===== src/rtl/if_fetch_unit.sv =====
// Instruction-fetch stage: owns the PC, issues one-outstanding imem reads and feeds IF/ID.
// Optional IF_PERF_CNT_EN adds fetch_count / bubble_count performance counters.
module if_fetch_unit #(
  parameter logic [31:0] RESET_PC = 32'h0000_0000
) (
  input  logic        clk,
  input  logic        rst_n,
  input  logic        stall,
  input  logic        redirect_valid,
  input  logic [31:0] redirect_pc,
  output logic        imem_req,
  output logic [31:0] imem_addr,
  input  logic        imem_valid,
  input  logic [31:0] imem_rdata,
  output logic [31:0] PC_4,
  output logic [31:0] Instrucction,
  output logic        IF_ID_enable
`ifdef IF_PERF_CNT_EN
  ,
  output logic [31:0] fetch_count,
  output logic [31:0] bubble_count
`endif
);

  typedef enum logic [1:0] {
    S_REQ   = 2'd0,
    S_WAIT  = 2'd1,
    S_HOLD  = 2'd2,
    S_DRAIN = 2'd3
  } state_t;

  state_t      state;
  state_t      state_nxt;
  logic [31:0] pc;
  logic [31:0] pc_nxt;
  logic [31:0] pc_inc;
  logic [31:0] redirect_tgt;
  logic [31:0] hold_buf;
  logic        capture;
  logic        present;
  logic [31:0] present_word;

  function automatic logic [31:0] pc_plus4(input logic [31:0] value);
    return value + 32'd4;
  endfunction

  assign pc_inc       = pc_plus4(pc);
  assign redirect_tgt = redirect_pc & 32'hFFFF_FFFC;
  assign imem_addr    = pc;
  assign imem_req     = (state == S_REQ) && !redirect_valid;

  always_comb begin
    state_nxt    = state;
    pc_nxt       = pc;
    capture      = 1'b0;
    present      = 1'b0;
    present_word = imem_rdata;
    case (state)
      S_REQ: begin
        if (redirect_valid) begin
          pc_nxt = redirect_tgt;
        end else begin
          state_nxt = S_WAIT;
        end
      end
      S_WAIT: begin
        // A redirect kills the in-flight fetch; if data has not come back yet it must be drained.
        if (redirect_valid) begin
          pc_nxt    = redirect_tgt;
          state_nxt = imem_valid ? S_REQ : S_DRAIN;
        end else if (imem_valid) begin
          if (stall) begin
            capture   = 1'b1;
            state_nxt = S_HOLD;
          end else begin
            present   = 1'b1;
            pc_nxt    = pc_inc;
            state_nxt = S_REQ;
          end
        end
      end
      S_HOLD: begin
        if (redirect_valid) begin
          pc_nxt    = redirect_tgt;
          state_nxt = S_REQ;
        end else if (!stall) begin
          present      = 1'b1;
          present_word = hold_buf;
          pc_nxt       = pc_inc;
          state_nxt    = S_REQ;
        end
      end
      S_DRAIN: begin
        if (redirect_valid) begin
          pc_nxt = redirect_tgt;
        end
        if (imem_valid) begin
          state_nxt = S_REQ;
        end
      end
      default: begin
        state_nxt = S_REQ;
      end
    endcase
  end

  // Control and presented outputs
  always_ff @(posedge clk) begin
    if (!rst_n) begin
      state        <= S_REQ;
      pc           <= RESET_PC;
      PC_4         <= 32'h0000_0000;
      Instrucction <= 32'h0000_0000;
      IF_ID_enable <= 1'b1;
    end else begin
      state        <= state_nxt;
      pc           <= pc_nxt;
      IF_ID_enable <= !present;
      if (present) begin
        Instrucction <= present_word;
        PC_4         <= pc_inc;
      end
    end
  end

  // Stalled-response buffer: pure data, only meaningful while in S_HOLD
  always_ff @(posedge clk) begin
    if (capture) begin
      hold_buf <= imem_rdata;
    end
  end

`ifdef IF_PERF_CNT_EN
  always_ff @(posedge clk) begin
    if (!rst_n) begin
      fetch_count  <= 32'h0000_0000;
      bubble_count <= 32'h0000_0000;
    end else begin
      if (present) begin
        fetch_count <= fetch_count + 32'd1;
      end
      if (IF_ID_enable) begin
        bubble_count <= bubble_count + 32'd1;
      end
    end
  end
`endif

endmodule

===== config.mk =====
export PLATFORM = asap7
export DESIGN_NAME = if_fetch_unit
export DESIGN_NICKNAME = d
export VERILOG_FILES = /design/src/rtl/if_fetch_unit.sv
export SDC_FILE = /design/constraint.sdc
export NUM_CORES = 1
export LEC_CHECK = 0
export BUFFER_PORTS_ARGS = -buffer_cell BUFx4_ASAP7_75t_R
export CAP_MARGIN = 40
export CORE_UTILIZATION = 55
export CORNER = BC
export CTS_CLUSTER_DIAMETER = 30
export CTS_CLUSTER_SIZE = 40
export DETAILED_ROUTE_END_ITERATION = 8
export GPL_TIMING_DRIVEN = 0
export HOLD_SLACK_MARGIN = 12.0
export PLACE_DENSITY = 0.89
export SYNTH_ARGS = -nofsm -noshare
export SYNTH_HDL_FRONTEND = slang
export SYNTH_SLANG_ARGS = --single-unit

===== constraint.sdc =====
# times in ps, capacitances in fF
create_clock -name clk -period 360 [get_ports clk]
set_input_delay 18 -clock clk [delete_from_list [all_inputs] [get_ports clk]]
set_output_delay 18 -clock clk [all_outputs]
set_load 10 [all_outputs]

===== asap7_excerpts/config.mk =====
# From asap7/config.mk (excerpt)
# The design's config.mk overrides what is set with ?=.
export DONT_USE_CELLS          = *x1p*_ASAP7* *xp*_ASAP7*
export DONT_USE_CELLS          += SDF* ICG*
export MIN_ROUTING_LAYER       ?= M2
export MIN_CLK_ROUTING_LAYER   ?= M4
export MAX_ROUTING_LAYER       ?= M7

===== asap7_excerpts/tech.lef =====
# From asap7/lef/asap7_tech_1x_201209.lef (excerpt)
LAYER M1
  TYPE ROUTING ;
  DIRECTION VERTICAL ;
  PITCH 0.036 ;
  WIDTH 0.018 ;
END M1
LAYER M2
  TYPE ROUTING ;
  DIRECTION HORIZONTAL ;
  WIDTH 0.018 ;
  PITCH 0.045 0.036 ;
END M2
LAYER M3
  TYPE ROUTING ;
  DIRECTION VERTICAL ;
  PITCH 0.036 ;
  WIDTH 0.018 ;
END M3
LAYER M4
  TYPE ROUTING ;
  DIRECTION HORIZONTAL ;
  PITCH 0.048 ;
  WIDTH 0.024 ;
END M4
LAYER M5
  TYPE ROUTING ;
  DIRECTION VERTICAL ;
  PITCH 0.048 ;
  WIDTH 0.024 ;
END M5
LAYER M6
  TYPE ROUTING ;
  DIRECTION HORIZONTAL ;
  PITCH 0.064 ;
  WIDTH 0.032 ;
END M6
LAYER M7
  TYPE ROUTING ;
  DIRECTION VERTICAL ;
  PITCH 0.064 ;
  WIDTH 0.032 ;
  TYPE ROUTING ;
  DIRECTION VERTICAL ;
END M7
# From asap7/lef/asap7sc7p5t_28_R_1x_220121a.lef (excerpt)
SITE asap7sc7p5t
  CLASS CORE ;
  SIZE 0.054 BY 0.270 ;
END asap7sc7p5t

===== asap7_excerpts/setRC.tcl =====
# From asap7/setRC.tcl (excerpt)
# kohm/um and fF/um, for estimates until the routed wires are extracted.
set_layer_rc -layer M2 -resistance 4.62311E-02 -capacitance 1.84542E-01
set_layer_rc -layer M3 -resistance 3.63251E-02 -capacitance 1.53955E-01
set_layer_rc -layer M4 -resistance 2.03083E-02 -capacitance 1.89434E-01
set_layer_rc -layer M5 -resistance 1.93005E-02 -capacitance 1.71593E-01
set_layer_rc -layer M6 -resistance 1.18619E-02 -capacitance 1.76146E-01
set_layer_rc -layer M7 -resistance 1.25311E-02 -capacitance 1.47030E-01
set_wire_rc -signal -resistance 3.23151E-02 -capacitance 1.73323E-01
set_wire_rc -clock -resistance 5.13971E-02 -capacitance 1.44549E-01

===== asap7_excerpts/cells.lib =====
/* An excerpt, not the whole library; the values are those that the flow read. Cells: for some kinds
   of gate, the type with the most total area after synthesis (run 1). Some cells of the worst setup
   path after synthesis (run 1) are included. Some of that path's arcs have their delay table, with
   only the index points near the path's slews and loads. Of an arc's conditions, only those that
   set its delay on the path are kept. The other tables are samples, cut to their first index
   points. Units and nominal conditions, the same in each file, are given once. Other cells,
   attributes and tables are omitted. */
/* asap7/lib/NLDM/asap7sc7p5t_AO_RVT_FF_nldm_211120.lib.gz */
library (asap7sc7p5t_AO_RVT_FF_nldm_211120) {
  delay_model : table_lookup;
  capacitive_load_unit (1,ff);
  leakage_power_unit : "1pW";
  time_unit : "1ps";
  voltage_unit : "1V";
  nom_temperature : 0;
  nom_voltage : 0.77;
  operating_conditions (PVT_0P77V_0C) {
    process : 1;
    temperature : 0;
    voltage : 0.77;
  }
  lu_table_template (delay_template_7x7_x1) {
    variable_1 : input_net_transition;
    variable_2 : total_output_net_capacitance;
  }
  power_lut_template (power_template_7x7_x1) {
    variable_1 : input_transition_time;
    variable_2 : total_output_net_capacitance;
  }
  cell (AO21x1_ASAP7_75t_R) {
    area : 0.08748;
    leakage_power () {
      value : 82.0151;
    }
    pin (Y) {
      direction : output;
      function : "(A1 * A2) + (B)";
      timing () {
        related_pin : "A2";
        timing_sense : positive_unate;
        timing_type : combinational;
        cell_fall (delay_template_7x7_x1) {
          index_1 ("5, 10");
          index_2 ("0.72, 1.44, 2.88");
          values ( \
            "13.5205, 15.6911, 19.4653", \
            "14.8948, 17.0571, 20.8193" \
          );
        }
      }
      internal_power () {
        related_pin : "B";
        when : "(!A1 * !A2)";
        rise_power (power_template_7x7_x1) {
          index_1 ("5, 10, 20");
          index_2 ("0.72, 1.44, 2.88");
          values ( \
            "0.124563, 0.130423, 0.135505", \
            "0.118582, 0.123404, 0.128664", \
            "0.11508, 0.119451, 0.125006" \
          );
        }
      }
    }
    pin (A1) {
      direction : input;
      capacitance : 0.620008;
    }
    pin (A2) {
      direction : input;
      capacitance : 0.634173;
    }
    pin (B) {
      direction : input;
      capacitance : 0.634463;
    }
  }
}
/* asap7/lib/NLDM/asap7sc7p5t_OA_RVT_FF_nldm_211120.lib.gz */
library (asap7sc7p5t_OA_RVT_FF_nldm_211120) {
  lu_table_template (delay_template_7x7_x1) {
    variable_1 : input_net_transition;
    variable_2 : total_output_net_capacitance;
  }
  cell (OA211x2_ASAP7_75t_R) {
    area : 0.11664;
    leakage_power () {
      value : 109.87;
    }
    pin (Y) {
      direction : output;
      function : "(A1 * B * C) + (A2 * B * C)";
      timing () {
        related_pin : "B";
        timing_sense : positive_unate;
        timing_type : combinational;
        when : "(A1 * A2 * C)";
        cell_fall (delay_template_7x7_x1) {
          index_1 ("5, 10, 20");
          index_2 ("1.44, 2.88");
          values ( \
            "25.5709, 28.4498", \
            "27.1545, 30.0301", \
            "30.2822, 33.1619" \
          );
        }
      }
    }
    pin (A1) {
      direction : input;
      capacitance : 0.541166;
    }
    pin (A2) {
      direction : input;
      capacitance : 0.570419;
    }
    pin (B) {
      direction : input;
      capacitance : 0.437017;
    }
    pin (C) {
      direction : input;
      capacitance : 0.447261;
    }
  }
}
/* asap7/lib/NLDM/asap7sc7p5t_SIMPLE_RVT_FF_nldm_211120.lib.gz */
library (asap7sc7p5t_SIMPLE_RVT_FF_nldm_250407) {
  lu_table_template (delay_template_7x7) {
    variable_1 : input_net_transition;
    variable_2 : total_output_net_capacitance;
  }
  cell (NOR2x1_ASAP7_75t_R) {
    area : 0.08748;
    pin (Y) {
      direction : output;
      function : "(!A * !B)";
      timing () {
        related_pin : "A";
        timing_sense : negative_unate;
        timing_type : combinational;
        cell_rise (delay_template_7x7) {
          index_1 ("5, 10, 20, 40");
          index_2 ("1.44, 2.88, 5.76");
          values ( \
            "8.7756, 12.5136, 19.903", \
            "10.0696, 13.8263, 21.2394", \
            "12.0373, 16.2116, 23.694", \
            "14.7139, 19.708, 28.227" \
          );
        }
      }
    }
    pin (A) {
      direction : input;
      capacitance : 1.08944;
    }
    pin (B) {
      direction : input;
      capacitance : 1.10419;
    }
  }
  cell (OR3x2_ASAP7_75t_R) {
    area : 0.10206;
    pin (Y) {
      direction : output;
      function : "(A) + (B) + (C)";
      timing () {
        related_pin : "A";
        timing_sense : positive_unate;
        timing_type : combinational;
        cell_fall (delay_template_7x7) {
          index_1 ("20, 40");
          index_2 ("2.88, 5.76, 11.52");
          values ( \
            "29.7121, 34.4338, 42.3575", \
            "35.246, 39.9826, 47.9098" \
          );
        }
      }
    }
    pin (A) {
      direction : input;
      capacitance : 0.654571;
    }
    pin (B) {
      direction : input;
      capacitance : 0.613134;
    }
    pin (C) {
      direction : input;
      capacitance : 0.643408;
    }
  }
  cell (XNOR2x2_ASAP7_75t_R) {
    area : 0.16038;
    pin (Y) {
      direction : output;
      function : "(A * B) + (!A * !B)";
      timing () {
        related_pin : "B";
        timing_sense : negative_unate;
        timing_type : combinational;
        when : "!A";
        cell_fall (delay_template_7x7) {
          index_1 ("10, 20, 40");
          index_2 ("1.44, 2.88");
          values ( \
            "25.7601, 28.3497", \
            "27.6704, 30.2613", \
            "30.3133, 32.8804" \
          );
        }
      }
    }
    pin (A) {
      direction : input;
      capacitance : 1.08224;
    }
    pin (B) {
      direction : input;
      capacitance : 1.01434;
    }
  }
}
/* asap7/lib/NLDM/asap7sc7p5t_SEQ_RVT_FF_nldm_220123.lib */
library (asap7sc7p5t_SEQ_RVT_FF_nldm_220123) {
  lu_table_template (delay_template_7x7) {
    variable_1 : input_net_transition;
    variable_2 : total_output_net_capacitance;
  }
  power_lut_template (passive_power_template_7x1) {
    variable_1 : input_transition_time;
  }
  cell (DFFHQNx1_ASAP7_75t_R) {
    area : 0.2916;
    leakage_power () {
      value : 150.698;
    }
    pin (QN) {
      direction : output;
      function : "IQN";
      timing () {
        related_pin : "CLK";
        timing_sense : non_unate;
        timing_type : rising_edge;
        cell_fall (delay_template_7x7) {
          index_1 ("5, 10");
          index_2 ("2.88, 5.76");
          values ( \
            "41.5655, 50.4255", \
            "43.095, 51.954" \
          );
        }
      }
    }
    pin (CLK) {
      direction : input;
      capacitance : 0.52201;
      internal_power () {
        when : "(!D * !QN)";
        fall_power (passive_power_template_7x1) {
          index_1 ("5, 10");
          values ( \
            "0.729938, 0.724046" \
          );
        }
      }
    }
    pin (D) {
      direction : input;
      capacitance : 0.62135;
    }
    ff (IQN,IQNN) {
      clocked_on : "CLK";
      next_state : "!D";
    }
  }
}

### Word-level counts from Yosys, hierarchy flattened

Cells that the tools add are included.

| storage, ports and cells | value |
|---|---|
| register bits after elaboration | 131 |
| latch bits | 0 |
| RAM bits | 0 |
| ROM bits | 0 |
| bits of input ports | 69 |
| output and inout port bits | 98 |
| word-level logic and storage cells | 49 |
| memories | 0 |

| cells by class | value |
|---|---|
| add/sub/neg operators | 1 |
| $mul | 0 |
| divide/modulo/power cells | 0 |
| $lt $le $gt $ge | 0 |
| equality and inequality tests | 8 |
| shift-type cells | 0 |
| muxes and demuxes | 27 |
| bitwise gates (word level) | 0 |
| reductions and logical operators | 7 |

Operators with widths:

| cell | number |
|---|---|
| $mux 32 | 8 |
| $pmux 32 s3 | 1 |
| $add 32x3->32 const B | 1 |
| $mux 2 | 8 |
| $mux 1 | 8 |
| $pmux 2 s4 | 1 |
| $ne 3x3->1 const B | 2 |
| $eq 2x2->1 const B | 2 |
| $ne 2x2->1 const B | 2 |
| $reduce_and 4->1 | 1 |
| $eq 2x1->1 const B | 1 |
| $logic_not 1->1 | 2 |
| $logic_not 2->1 | 1 |
| $ne 2x1->1 const B | 1 |
| $pmux 1 s2 | 1 |
| $reduce_and 2->1 | 1 |
| $reduce_or 2->1 | 1 |
| $logic_and 1x1->1 | 1 |

### Depth between registers and ports, before layout

Gate-level depths: netlist (run 1).

| depth | value |
|---|---|
| depth after elaboration | 5 |
| gate-level depth with buffers | 9 |
| gate-level depth less buffers | 6 |

### Worst setup path after synthesis (run 1)

Ideal clock, no wire load.

| timing | value |
|---|---|
| path kind | register -> register |
| start point | register pc[2] (netlist: imem_addr[2]) |
| end point | register pc[14] (netlist: imem_addr[14]) |
| arrival time | 221.9 ps |
| data required time | 349.9 ps |
| slack | 128.0 ps |
| cell stages (with the launch flop) | 8 |
| cells stage by stage | DFFHQNx1 -> OR3x2 -> OR3x2 -> BUFx4f -> NOR2x1 -> XNOR2x2 -> AO21x1 -> OA211x2 |

| on the way | value |
|---|---|
| word-level cells in the longest chain between the ends | 5 |
| elaborated cells between the ends (all ways) | 6 |
| those cells by class | 1 x add/sub; 5 x mux |

Ends and longest elaborated chain:

| item | line | RTL |
|---|---|---|
| start: declaration | 34 | `logic [31:0] pc;` |
| start signal: assignment | 117 | `pc <= pc_nxt;` |
| $add 32x3->32 (*) | 44 | `return value + 32'd4;` |
| $mux 32 (*) | 72, 86 |  |
| $mux 32 | 71 | `end else if (imem_valid) begin` |
| $mux 32 | 68 | `if (redirect_valid) begin` |
| $pmux 32 s3 (*) | 58 | `case (state)` |

Mark *: on every way between the ends. The rest lies on a longest branch, timed or not. The select of a mux whose other input is x is not followed.
A chain may end at the register's enable or synchronous reset.

### Final worst setup path (run 1)

| timing | value |
|---|---|
| start point | register pc[2] (netlist: imem_addr[2]) |
| end point | register pc[23] (netlist: imem_addr[23]) |

The elaborated chain is that of the path after synthesis.

### Cells and area after synthesis (run 1), for the excerpt's cell types

Cells by type:

| cell | number | area of all instances (µm²) |
|---|---|---|
| DFFHQNx1 | 127 | 37.033 |
| AO21x1 | 113 | 9.885 |
| OA211x2 | 59 | 6.882 |
| NOR2x1 | 75 | 6.561 |
| XNOR2x2 | 10 | 1.604 |
| OR3x2 | 5 | 0.510 |
| types not in the excerpt (29) | 357 | 28.664 |
| total | 746 | 91.140 |

### Slew, load and delay along the worst setup path after synthesis (run 1)

Ideal clock, no wire load.

| launch | value |
|---|---|
| path kind | register -> register |
| launch clock arrival | 0.0 ps |

Arcs:

| cell | timing arc | edges | input slew (ps) | fanout | load capacitance (fF) | arc delay (ps) |
|---|---|---|---|---|---|---|
| DFFHQNx1 | CLK to QN | rise to fall | 0.0 | 6 | 4.67 | 45.6 |
| OR3x2 | A to Y | fall to fall | 33.1 | 6 | 4.59 | 36.2 |
| OR3x2 | B to Y | fall to fall | 18.5 | 8 | 5.58 | 34.2 |
| BUFx4f | A to Y | fall to fall | 20.6 | 10 | 8.42 | 21.6 |
| NOR2x1 | A to Y | fall to rise | 14.0 | 4 | 4.07 | 17.9 |
| XNOR2x2 | B to Y | rise to fall | 29.4 | 2 | 1.27 | 28.6 |
| AO21x1 | A2 to Y | fall to fall | 8.5 | 1 | 0.43 | 13.6 |
| OA211x2 | B to Y | fall to fall | 6.1 | 1 | 0.62 | 24.3 |

| at the end point | value |
|---|---|
| arrival time | 221.9 ps |
| data required time | 349.9 ps |
| slack | 128.0 ps |

==> impl_metrics.py, run 1 <==
metrics = {
    "yosys": {
        "synth_top_area_share": 0.406,
        "yosysWarnings": 1,
        "syn_inst": 746,
        "syn_avg_cell_area_sq_um": 0.122,
        "synthTopCellsByArea": "DFFHQNx1 (41%), AO21x1 (11%), OA211x2 (7.6%), NOR2x1 (7.2%), INVx1 (4.9%)",
        "yosysTopAreaCell": "DFFHQNx1",
        "syn-cell-area_sq_um": 91.1,
        "synth_common_cells": "DFFHQNx1 (127), AO21x1 (113), INVx1 (103), NOR2x1 (75), OA211x2 (59)",
        "synth_flop_cell": "DFFHQNx1",
        "post-synth-top-count-cell": "DFFHQNx1",
        "synth-seq-area-share": 0.406,
        "synthDistinctLibCells": 35,
        "ys_async_sr_fraction": 0,
        "synth-seq-cells": 127,
    },
    "timing": {
        "finalClockSkew_ps": 3.39,
        "min_period_over_period": 0.694,
        "final-setup-viol-count": 0,
        "slew_violations": 0,
        "tns_ps": 0,
        "fmax_mhz": 4000,
        "holdWs_ps": 12.6,
        "hold_viol_final": 0,
        "period_needed_ps": 250,
        "maxSlewHeadroom": 0.785,
        "tightest_slew_ps": 68.7,
        "rsz0062_at_grt": "false",
    },
    "critical_path": {
        "crit_required_ps": 417,
        "cp_max_fo": 8,
        "worstPathArrival_ps": 307,
        "crit_top_cell": "OR3x2",
        "worstSetupPathType": "reg2reg",
        "worst_path_largest_cell_delay_ps": 51,
        "endpoint_kind": "register",
        "crit_chain": "OR3x2, OR3x2, OR3x2, OR3x1, XNOR2x1, AO21x1, BUFx2",
        "cpMaxStageDelayCell": "DFFHQNx1",
        "critPathLaunchType": "register",
    },
    "detailed_routing": {
        "vias_per_cell": 6.76,
        "firstDrtPassIters": 4,
        "routed_wl_mm": 2.42,
        "ant_nets": 0,
        "drt-wirelength-per-cell_um": 2.01,
        "first_iter_violations": 154,
        "drc": 0,
        "via_count": 8131,
    },
    "power": {
        "comb_power_share": 0.246,
        "internal_power_mw": 1.24,
        "cellLeakagePower_nw": 84.7,
        "power_density_nw_per_um2": 13300,
        "power_switching_uw": 462,
        "switching_share": 0.271,
        "power_frac_seq": 0.403,
        "ir_drop_mv": 4.32,
        "p_clk_frac": 0.350,
    },
    "global_routing": {
        "grt_overflow_total": 0,
        "grt_pass1_vias": 7821,
        "grt_pass1_wl_mm": 3.78,
        "grt_start_max_net_pins": 17,
        "grt_use_total": 0.134,
    },
    "cells_and_area": {
        "multi_input_area_sq_um": 45.4,
        "regArea_sq_um": 37.0,
        "fill_cells": 720,
        "fin_nets": 1166,
        "drive_gt1_frac": 0.534,
        "syn2layout_area_growth_pct": 40.3,
        "finalNonFillerCells": 1203,
        "num_antenna_cells": 0,
    },
    "clock_tree": {
        "postCtsSetupRepairBufs": 0,
        "clk_pin_slew_worst_paths_ps": 11,
        "clock_path_buffers": 2,
        "clock_latency_ps": 62,
        "root_buffer": "BUFx4",
        "cts_resized": 0,
        "cts_tree": "built",
        "cts.sinks": 127,
        "ctsHtreeMaxLevel": 4,
        "cts_inserted_buffers": 17,
    },
    "floorplanning": {
        "row_count": 47,
        "top_level_ports": 167,
        "die_area_sq_um": 221,
        "core_sq_um": 162,
        "start_util": 0.561,
        "die_h_um": 14.9,
        "die_w_um": 14.9,
    },
    "flow_run": {
        "cap_violations": 0,
    },
    "run_status": {
        "outcome": "complete, no violations",
    },
    "placed_design": {
        "dpl.hpwl_mm": 1.60,
        "port_buffers": 160,
        "placedCellCount": 1003,
        "place.gp.congestion": 0.592,
    },
    "worst_hold_path": {
        "hold_path.class": "in2reg",
    },
}
==> registers in the layout, summed over array words and instances, names as in the netlist <==
register and count:
IF_ID_enable 1, Instrucction 32, PC_4 30, hold_buf 32, imem_addr 30, state 2
==> timing repair <==
action	4_1_cts	5_1_grt
endpoints found under the hold margin	105	2
hold buffers	167	2
endpoints found under the setup margin	0	0
==> layer usage <==
metal / part of all wire / wire [um] / GRT usage
M7: 0 / 0 / 0
M6: 0 / 0 / 0
M5: 0.053 / 128 / 0.0510
M4: 0.12 / 291 / 0.0428
M3: 0.49 / 1180 / 0.276
M2: 0.34 / 818 / 0.279
==> path summary, 6_finish.rpt <==
check | depth (start not counted) | startpoint | slack (ps) | to
max reg2reg | 7 | imem_addr[2] | 110 | imem_addr[23]
min reg2reg | 2 | PC_4[30] | 47 | PC_4[30]
min | 6 | redirect_pc[21] | 13 | imem_addr[21]
max | 7 | imem_addr[2] | 110 | imem_addr[23]
==> cells in the final DEF (no fill, tap or decap), drive strengths merged <==
master,synthesis,final
AND2,31,31
AND3,21,21
AND4,5,5
AO21,115,115
AO211,1,1
AO22,7,7
AO221,5,5
AO32,9,9
AOI21,3,3
AOI22,1,1
BUF,55,413
DFFHQN,127,127
INV,103,105
NAND2,10,10
NOR2,75,75
NOR3,1,1
OA21,13,13
OA211,59,59
OA22,2,2
OAI21,5,5
OAI22,3,3
OR2,51,51
OR3,16,16
OR4,11,11
OR5,1,1
TIELO,1,4
XNOR2,14,14
XOR2,1,1
==> cell type report <==
type / instances / area share
multi-input cells: 460 / 0.355
flip-flops and latches: 127 / 0.290
repair buffers: 329 / 0.224
clock buffers: 29 / 0.0399
inverters: 103 / 0.0352
plain buffers: 55 / 0.0328
well taps: 94 / 0.0214
tie cells: 4 / 0.00137
clock inverters: 2 / 0.00114
==> kinds of logic after synthesis <==
family                 count (synthesis)  share of synthesized area
AND/OR/NAND/NOR                      222                      0.218
other                                  1                   0.000480
XOR/XNOR                              15                     0.0270
buffers and inverters                158                     0.0955
flip-flops                           127                      0.406
AO/OA/AOI/OAI                        223                      0.253
==> power groups by stage <==
stage	clock network [mW]	logic, mW	registers (mW)
2_1_floorplan	0	0.256	0.696
3_3_place_gp	0	0.333	0.699
3_5_place_dp	0	0.335	0.701
4_1_cts	0.598	0.412	0.686
5_1_grt	0.615	0.433	0.690
6_report	0.598	0.420	0.688
==> per-stage QoR <==
stage               total power [mW]  cell area [sq um]  setup WS (ps)  utilization
floorplan                      0.952               91.3            128            -
global placement                1.03                110            111        0.679
detailed placement              1.04                110            112        0.679
CTS                             1.70                128            115        0.787
global route                    1.74                128            104        0.788
finish                          1.71                128            110        0.788
==> worst max-delay path, delay by kind of cell, from the launching register on <==
family | cells | cell delay (ps)
and+or+nand+nor | 4 | 141
DFF | 1 | 51
xor gates and xnor gates | 1 | 19
AOI/OAI and AO/OA | 1 | 17
buffers and inverters | 1 | 13
No activity file was read; power rests on OpenSTA's default activity.
==> inputs of run 2 (changes only) <==
clock period = 230 ps   (was 360 ps; I/O delays follow)
==> run 2 against run 1 <==
Compared with the run above:
- global-route usage about the same
- first-iteration DRC count up 49%
- flip-flop and latch count unchanged
- clock skew up 0.32 ps
- via count up 2.7%
- non-clock buffer count up 39
- fmax up 11%
- power up 57%
==> impl_metrics.py, run 2 (synthesis results as in run 1) <==
metrics = {
    "critical_path": {
        "worstPathArrival_ps": 279,
        "r2r_end": "imem_addr[30]",
        "rrSetupSlack_ps": 4,
        "critPathTopFamily": "simple AND/OR/NAND/NOR gates",
        "worst-r2r-cell-count": 7,
        "cp_max_fo": 5,
        "worstSetupPathType": "reg2reg",
        "endpoint_kind": "register",
        "rr_startpoint": "imem_addr[14]",
        "crit_required_ps": 283,
        "cp_num_buf_inv": 1,
        "critPathLaunchType": "register",
        "crit_chain": "OR3x1, OR4x1, OR4x2, BUFx6f, OAI22x1, AO22x1, AND2x2",
        "worst_path_largest_cell_delay_ps": 50,
        "cpMaxStageDelayCell": "DFFHQNx1",
        "path_depth": 7,
    },
    "timing": {
        "maxSlewHeadroom": 0.797,
        "tightest_slew_ps": 65.1,
        "fmax_mhz": 4430,
        "hold_viol_final": 0,
        "final-setup-viol-count": 0,
        "holdWs_ps": 13.9,
        "finalClockSkew_ps": 3.71,
        "min_period_over_period": 0.983,
        "rsz0062_at_grt": "false",
        "slew_violations": 0,
        "period_needed_ps": 226,
    },
    "floorplanning": {
        "die_area_sq_um": 221,
        "top_level_ports": 167,
        "start_util": 0.561,
        "row_count": 47,
        "die_h_um": 14.9,
        "die_w_um": 14.9,
        "core_sq_um": 162,
    },
    "placed_design": {
        "place.gp.congestion": 0.602,
        "placed_area_sq_um": 110,
        "port_buffers": 160,
        "dpl.hpwl_mm": 1.58,
    },
    "detailed_routing": {
        "vias_per_cell": 6.72,
        "ant_nets": 0,
        "drt-wirelength-per-cell_um": 1.97,
        "drc": 0,
        "routed_wl_mm": 2.45,
        "firstDrtPassIters": 4,
        "via_count": 8347,
        "first_iter_violations": 230,
    },
    "cells_and_area": {
        "layout_commonest_cell": "BUFx2",
        "fin_nets": 1205,
        "drive_gt1_frac": 0.556,
        "num_antenna_cells": 0,
        "final_cell_mix": "BUFx2 (251), BUFx4 (161), DFFHQNx1 (122), AO21x1 (113), INVx1 (103)",
        "top_regs": "Instrucction (32), hold_buf (32)",
        "syn2layout_area_growth_pct": 43.8,
        "design_area_sq_um": 131,
    },
    "global_routing": {
        "grt_pass1_wl_mm": 3.82,
        "m4_usage": 0.0409,
        "grt_pass1_vias": 8079,
        "grt_start_max_net_pins": 17,
        "grt_overflow_total": 0,
        "m3_usage": 0.275,
        "m2_usage": 0.276,
        "grt_use_total": 0.133,
        "grt-busiest-layer": "M2",
    },
    "clock_tree": {
        "clk_pin_slew_worst_paths_ps": 11,
        "clock_path_buffers": 2,
        "clock_latency_ps": 62,
        "ctsHtreeMaxLevel": 4,
        "root_buffer": "BUFx4",
        "cts_tree": "built",
        "cts.sinks": 127,
        "cts_inserted_buffers": 17,
    },
    "flow_run": {
        "cap_violations": 0,
    },
    "power": {
        "power_density_nw_per_um2": 20400,
        "internal_power_mw": 1.93,
        "cellLeakagePower_nw": 87.7,
        "power_switching_uw": 752,
        "power_frac_seq": 0.401,
        "comb_power_share": 0.253,
        "p_clk_frac": 0.346,
        "switching_share": 0.280,
        "ir_drop_mv": 7.44,
    },
    "worst_hold_path": {
        "hp-start": "redirect_pc[12]",
        "min_path_cells": 5,
        "hold_path.class": "in2reg",
        "min_to": "imem_addr[12]",
    },
    "run_status": {
        "outcome": "complete, no violations",
    },
}
-- run 2: cell count changes in the layout (fill, tap and decap cells not counted), moves of 2 or more --
cell	previous run	this run
BUFx2	222	251
BUFx3	2	11
BUFx4f	7	3
DFFHQNx1	127	122
DFFHQNx2	0	5
INVx3	2	5
INVx5	0	2
-- run 2: how the worst max path moves through the flow --
stage / start / endpoint
CTS: imem_addr[21] / imem_addr[31]
global route: imem_addr[7] / imem_addr[24]
finish: imem_addr[14] / imem_addr[30]
floorplan: imem_addr[2] / imem_addr[14]
global placement: imem_addr[2] / imem_addr[14]
detailed placement: imem_addr[2] / imem_addr[14]
-- run 2: metal layers --
layer | routed length [um] | share of wire
M7 | 0 | 0
M6 | 0 | 0
M5 | 146 | 0.059
M4 | 275 | 0.11
M3 | 1200 | 0.49
M2 | 831 | 0.34
-- run 2: power groups by stage --
| stage | clock network [mW] | logic (mW) | registers, mW |
|---|---|---|---|
| after floorplan | 0 | 0.400 | 1.09 |
| after global placement | 0 | 0.520 | 1.09 |
| after detailed placement | 0 | 0.523 | 1.10 |
| after CTS | 0.927 | 0.660 | 1.07 |
| after global routing | 0.956 | 0.700 | 1.08 |
| final | 0.927 | 0.679 | 1.07 |
-- run 2: through the flow --
step	util	setup TNS, ps	worst slack [ps]	total power [mW]	std cells
5_1_grt	0.807	0	0.0941	2.73	1243
3_5_place_dp	0.680	-74.1	-14.3	1.62	1003
6_report	0.807	0	4.02	2.68	1243
3_3_place_gp	0.680	-63.4	-14.3	1.61	1003
4_1_cts	0.801	0	0.451	2.66	1233
2_1_floorplan	-	0	0.0502	1.49	749
-- run 2: what timing repair did --
item / 4_1_cts / 5_1_grt
endpoints found under the setup margin: 7 / 8
endpoints found under the hold margin: 106 / 4
pin swaps: 2 / 4
hold buffers: 196 / 3
gates resized for setup: 2 / 5
setup buffers: 2 / 7
-- run 2: worst register-to-register path, stage by stage (launching register included) --
cell and delay, ps:
DFFHQNx1 50, OR3x1 39, OR4x1 31, OR4x2 39, BUFx6f 18, OAI22x1 9
AO22x1 18, AND2x2 15
-- run 2: cell type report --
class,count,area [sq um]
tap,94,2.74
fill,709,31.3
tie,4,0.175
inverter,103,4.51
clock buffer,25,4.64
sequential,127,37.1
buffer,55,4.21
clock inverter,7,0.569
multi-input combinational,460,45.5
timing repair buffer,368,31.7
==> inputs of run 3 (changes only) <==
clock period = 240 ps   (was 230 ps; I/O delays follow)
==> run 3 against run 2 <==
Compared with the run above:
- power is 4.0% lower
- die area stayed put
- first-iteration DRC count is 36% lower
- cell count is 0.72% lower
- final area is 0.63% lower
- critical endpoint is now imem_addr[27]
- largest cell class unchanged
- sequential share of layout area is 0.14 points higher
- fmax is 4.5% lower
- largest power group unchanged
- utilization is 0.51 points lower
==> impl_metrics.py, run 3 (synthesis results as in run 1) <==
metrics = {
    "run_status": {
        "outcome": "complete, no violations",
    },
    "clock_tree": {
        "ctsHtreeMaxLevel": 4,
        "root_buffer": "BUFx4",
        "cts_inserted_buffers": 17,
        "clk_pin_slew_worst_paths_ps": 11,
        "clock_latency_ps": 62,
        "clock_path_buffers": 2,
        "cts_tree": "built",
        "cts.sinks": 127,
    },
    "cells_and_area": {
        "final_util": 0.802,
        "layout_commonest_cell": "BUFx2",
        "drive_gt1_frac": 0.548,
        "fin_nets": 1197,
        "final_cell_mix": "BUFx2 (251), BUFx4 (161), DFFHQNx1 (126), AO21x1 (113), INVx1 (103)",
        "num_antenna_cells": 0,
        "top_regs": "Instrucction (32), hold_buf (32)",
        "syn2layout_area_growth_pct": 42.9,
    },
    "floorplanning": {
        "top_level_ports": 167,
        "row_count": 47,
        "die_w_um": 14.9,
        "die_h_um": 14.9,
        "core_sq_um": 162,
        "start_util": 0.561,
        "die_area_sq_um": 221,
    },
    "placed_design": {
        "port_buffers": 160,
        "place.gp.congestion": 0.592,
        "dpl.hpwl_mm": 1.60,
    },
    "critical_path": {
        "crit_chain": "OR3x2, OR3x2, BUFx3, OR3x2, AND2x2, AO221x1, OA211x2",
        "crit_top_cell": "OR3x2",
        "r2r_end": "imem_addr[27]",
        "rrSetupSlack_ps": 3,
        "rr_startpoint": "imem_addr[2]",
        "critPathTopFamily": "simple AND/OR/NAND/NOR gates",
        "worstSetupPathType": "reg2reg",
        "cp_max_fo": 6,
        "worst-r2r-cell-count": 7,
        "critPathLaunchType": "register",
        "worstPathArrival_ps": 295,
        "endpoint_kind": "register",
        "cpMaxStageDelayCell": "DFFHQNx2",
        "path_depth": 7,
        "worst_path_largest_cell_delay_ps": 51,
        "crit_required_ps": 298,
        "cp_num_buf_inv": 1,
    },
    "power": {
        "finalPower_mw": 2.57,
        "ir_drop_mv": 6.21,
        "power_density_nw_per_um2": 19800,
        "cellLeakagePower_nw": 86.4,
    },
    "detailed_routing": {
        "first_iter_violations": 147,
        "vias_per_cell": 6.76,
        "ant_nets": 0,
        "routed_wl_mm": 2.49,
        "via_count": 8340,
        "drt-wirelength-per-cell_um": 2.01,
        "firstDrtPassIters": 4,
        "drc": 0,
    },
    "timing": {
        "min_period_over_period": 0.986,
        "holdWs_ps": 13.6,
        "maxSlewHeadroom": 0.785,
        "slew_violations": 0,
        "period_needed_ps": 237,
        "tightest_slew_ps": 68.7,
        "final-setup-viol-count": 0,
        "fmax_mhz": 4220,
        "hold_viol_final": 0,
        "finalClockSkew_ps": 3.22,
    },
    "flow_run": {
        "cap_violations": 0,
    },
    "global_routing": {
        "grt_overflow_total": 0,
        "grt_start_max_net_pins": 17,
        "grt_pass1_wl_mm": 3.89,
        "grt_pass1_vias": 8091,
        "grt_use_total": 0.137,
    },
    "worst_hold_path": {
        "min_path_cells": 5,
        "hp-start": "rst_n",
        "hold_path.class": "in2reg",
        "min_to": "imem_addr[23]",
    },
}
[run 3: worst max-delay path by stage]
stage,startpoint,endpoint,slack [ps]
floorplan,imem_addr[2],imem_addr[14],8
global placement,imem_addr[2],imem_addr[14],-9
detailed placement,imem_addr[2],imem_addr[14],-8
CTS,imem_addr[2],imem_addr[14],2
global route,imem_addr[2],imem_addr[27],-0.3
finish,imem_addr[2],imem_addr[27],3
[run 3: metrics by stage]
step / worst slack, ps / cells / TNS [ps] / instance area (sq um)
after global placement: -8.77 / 1003 / -10.4 / 110
after floorplan: 8.02 / 749 / 0 / 91.3
after CTS: 2.31 / 1233 / 0 / 130
after detailed placement: -8.24 / 1003 / -10.1 / 110
final: 3.30 / 1234 / 0 / 130
after global routing: -0.267 / 1234 / -0.267 / 130
[run 3: layer usage]
metal	part of all wire	up-vias	track usage	routed length, um
M5	0.052	0	0.0514	129
M2	0.33	4285	0.282	825
M4	0.12	152	0.0420	296
M7	0	-	0	0
M6	0	0	0	0
M3	0.50	663	0.289	1240
M1	-	3240	-	-
[run 3: final cells by class]
type	count	area (sq um)
Buffer	55	4.20
Clock buffer	29	5.10
Clock inverter	2	0.146
Fill cell	687	32.1
Inverter	103	4.51
Multi-Input combinational cell	460	45.4
Sequential cell	127	37.0
Tap cell	94	2.74
Tie cell	4	0.175
Timing Repair Buffer	360	30.9
[run 3: report_power, final]
part	switching, mW	internal, mW	total (mW)
registers	0.0823	0.950	1.03
logic	0.293	0.349	0.643
clock network	0.325	0.574	0.899
[run 3: worst register-to-register path, stage delays in order, from the launching register on]
cell	delay, ps
DFFHQNx2	51
OR3x2	35
OR3x2	36
BUFx3	20
OR3x2	29
AND2x2	17
AO221x1	20
OA211x2	26
[run 3: timing repair]
item / 4_1_cts / 5_1_grt
endpoints found under the setup margin: 1 / 2
setup buffers: 1 / 1
gates resized for setup: 1 / 1
endpoints found under the hold margin: 106 / 0
pin swaps: 2 / 2
hold buffers: 198 / 0
gates cloned: 0 / 0
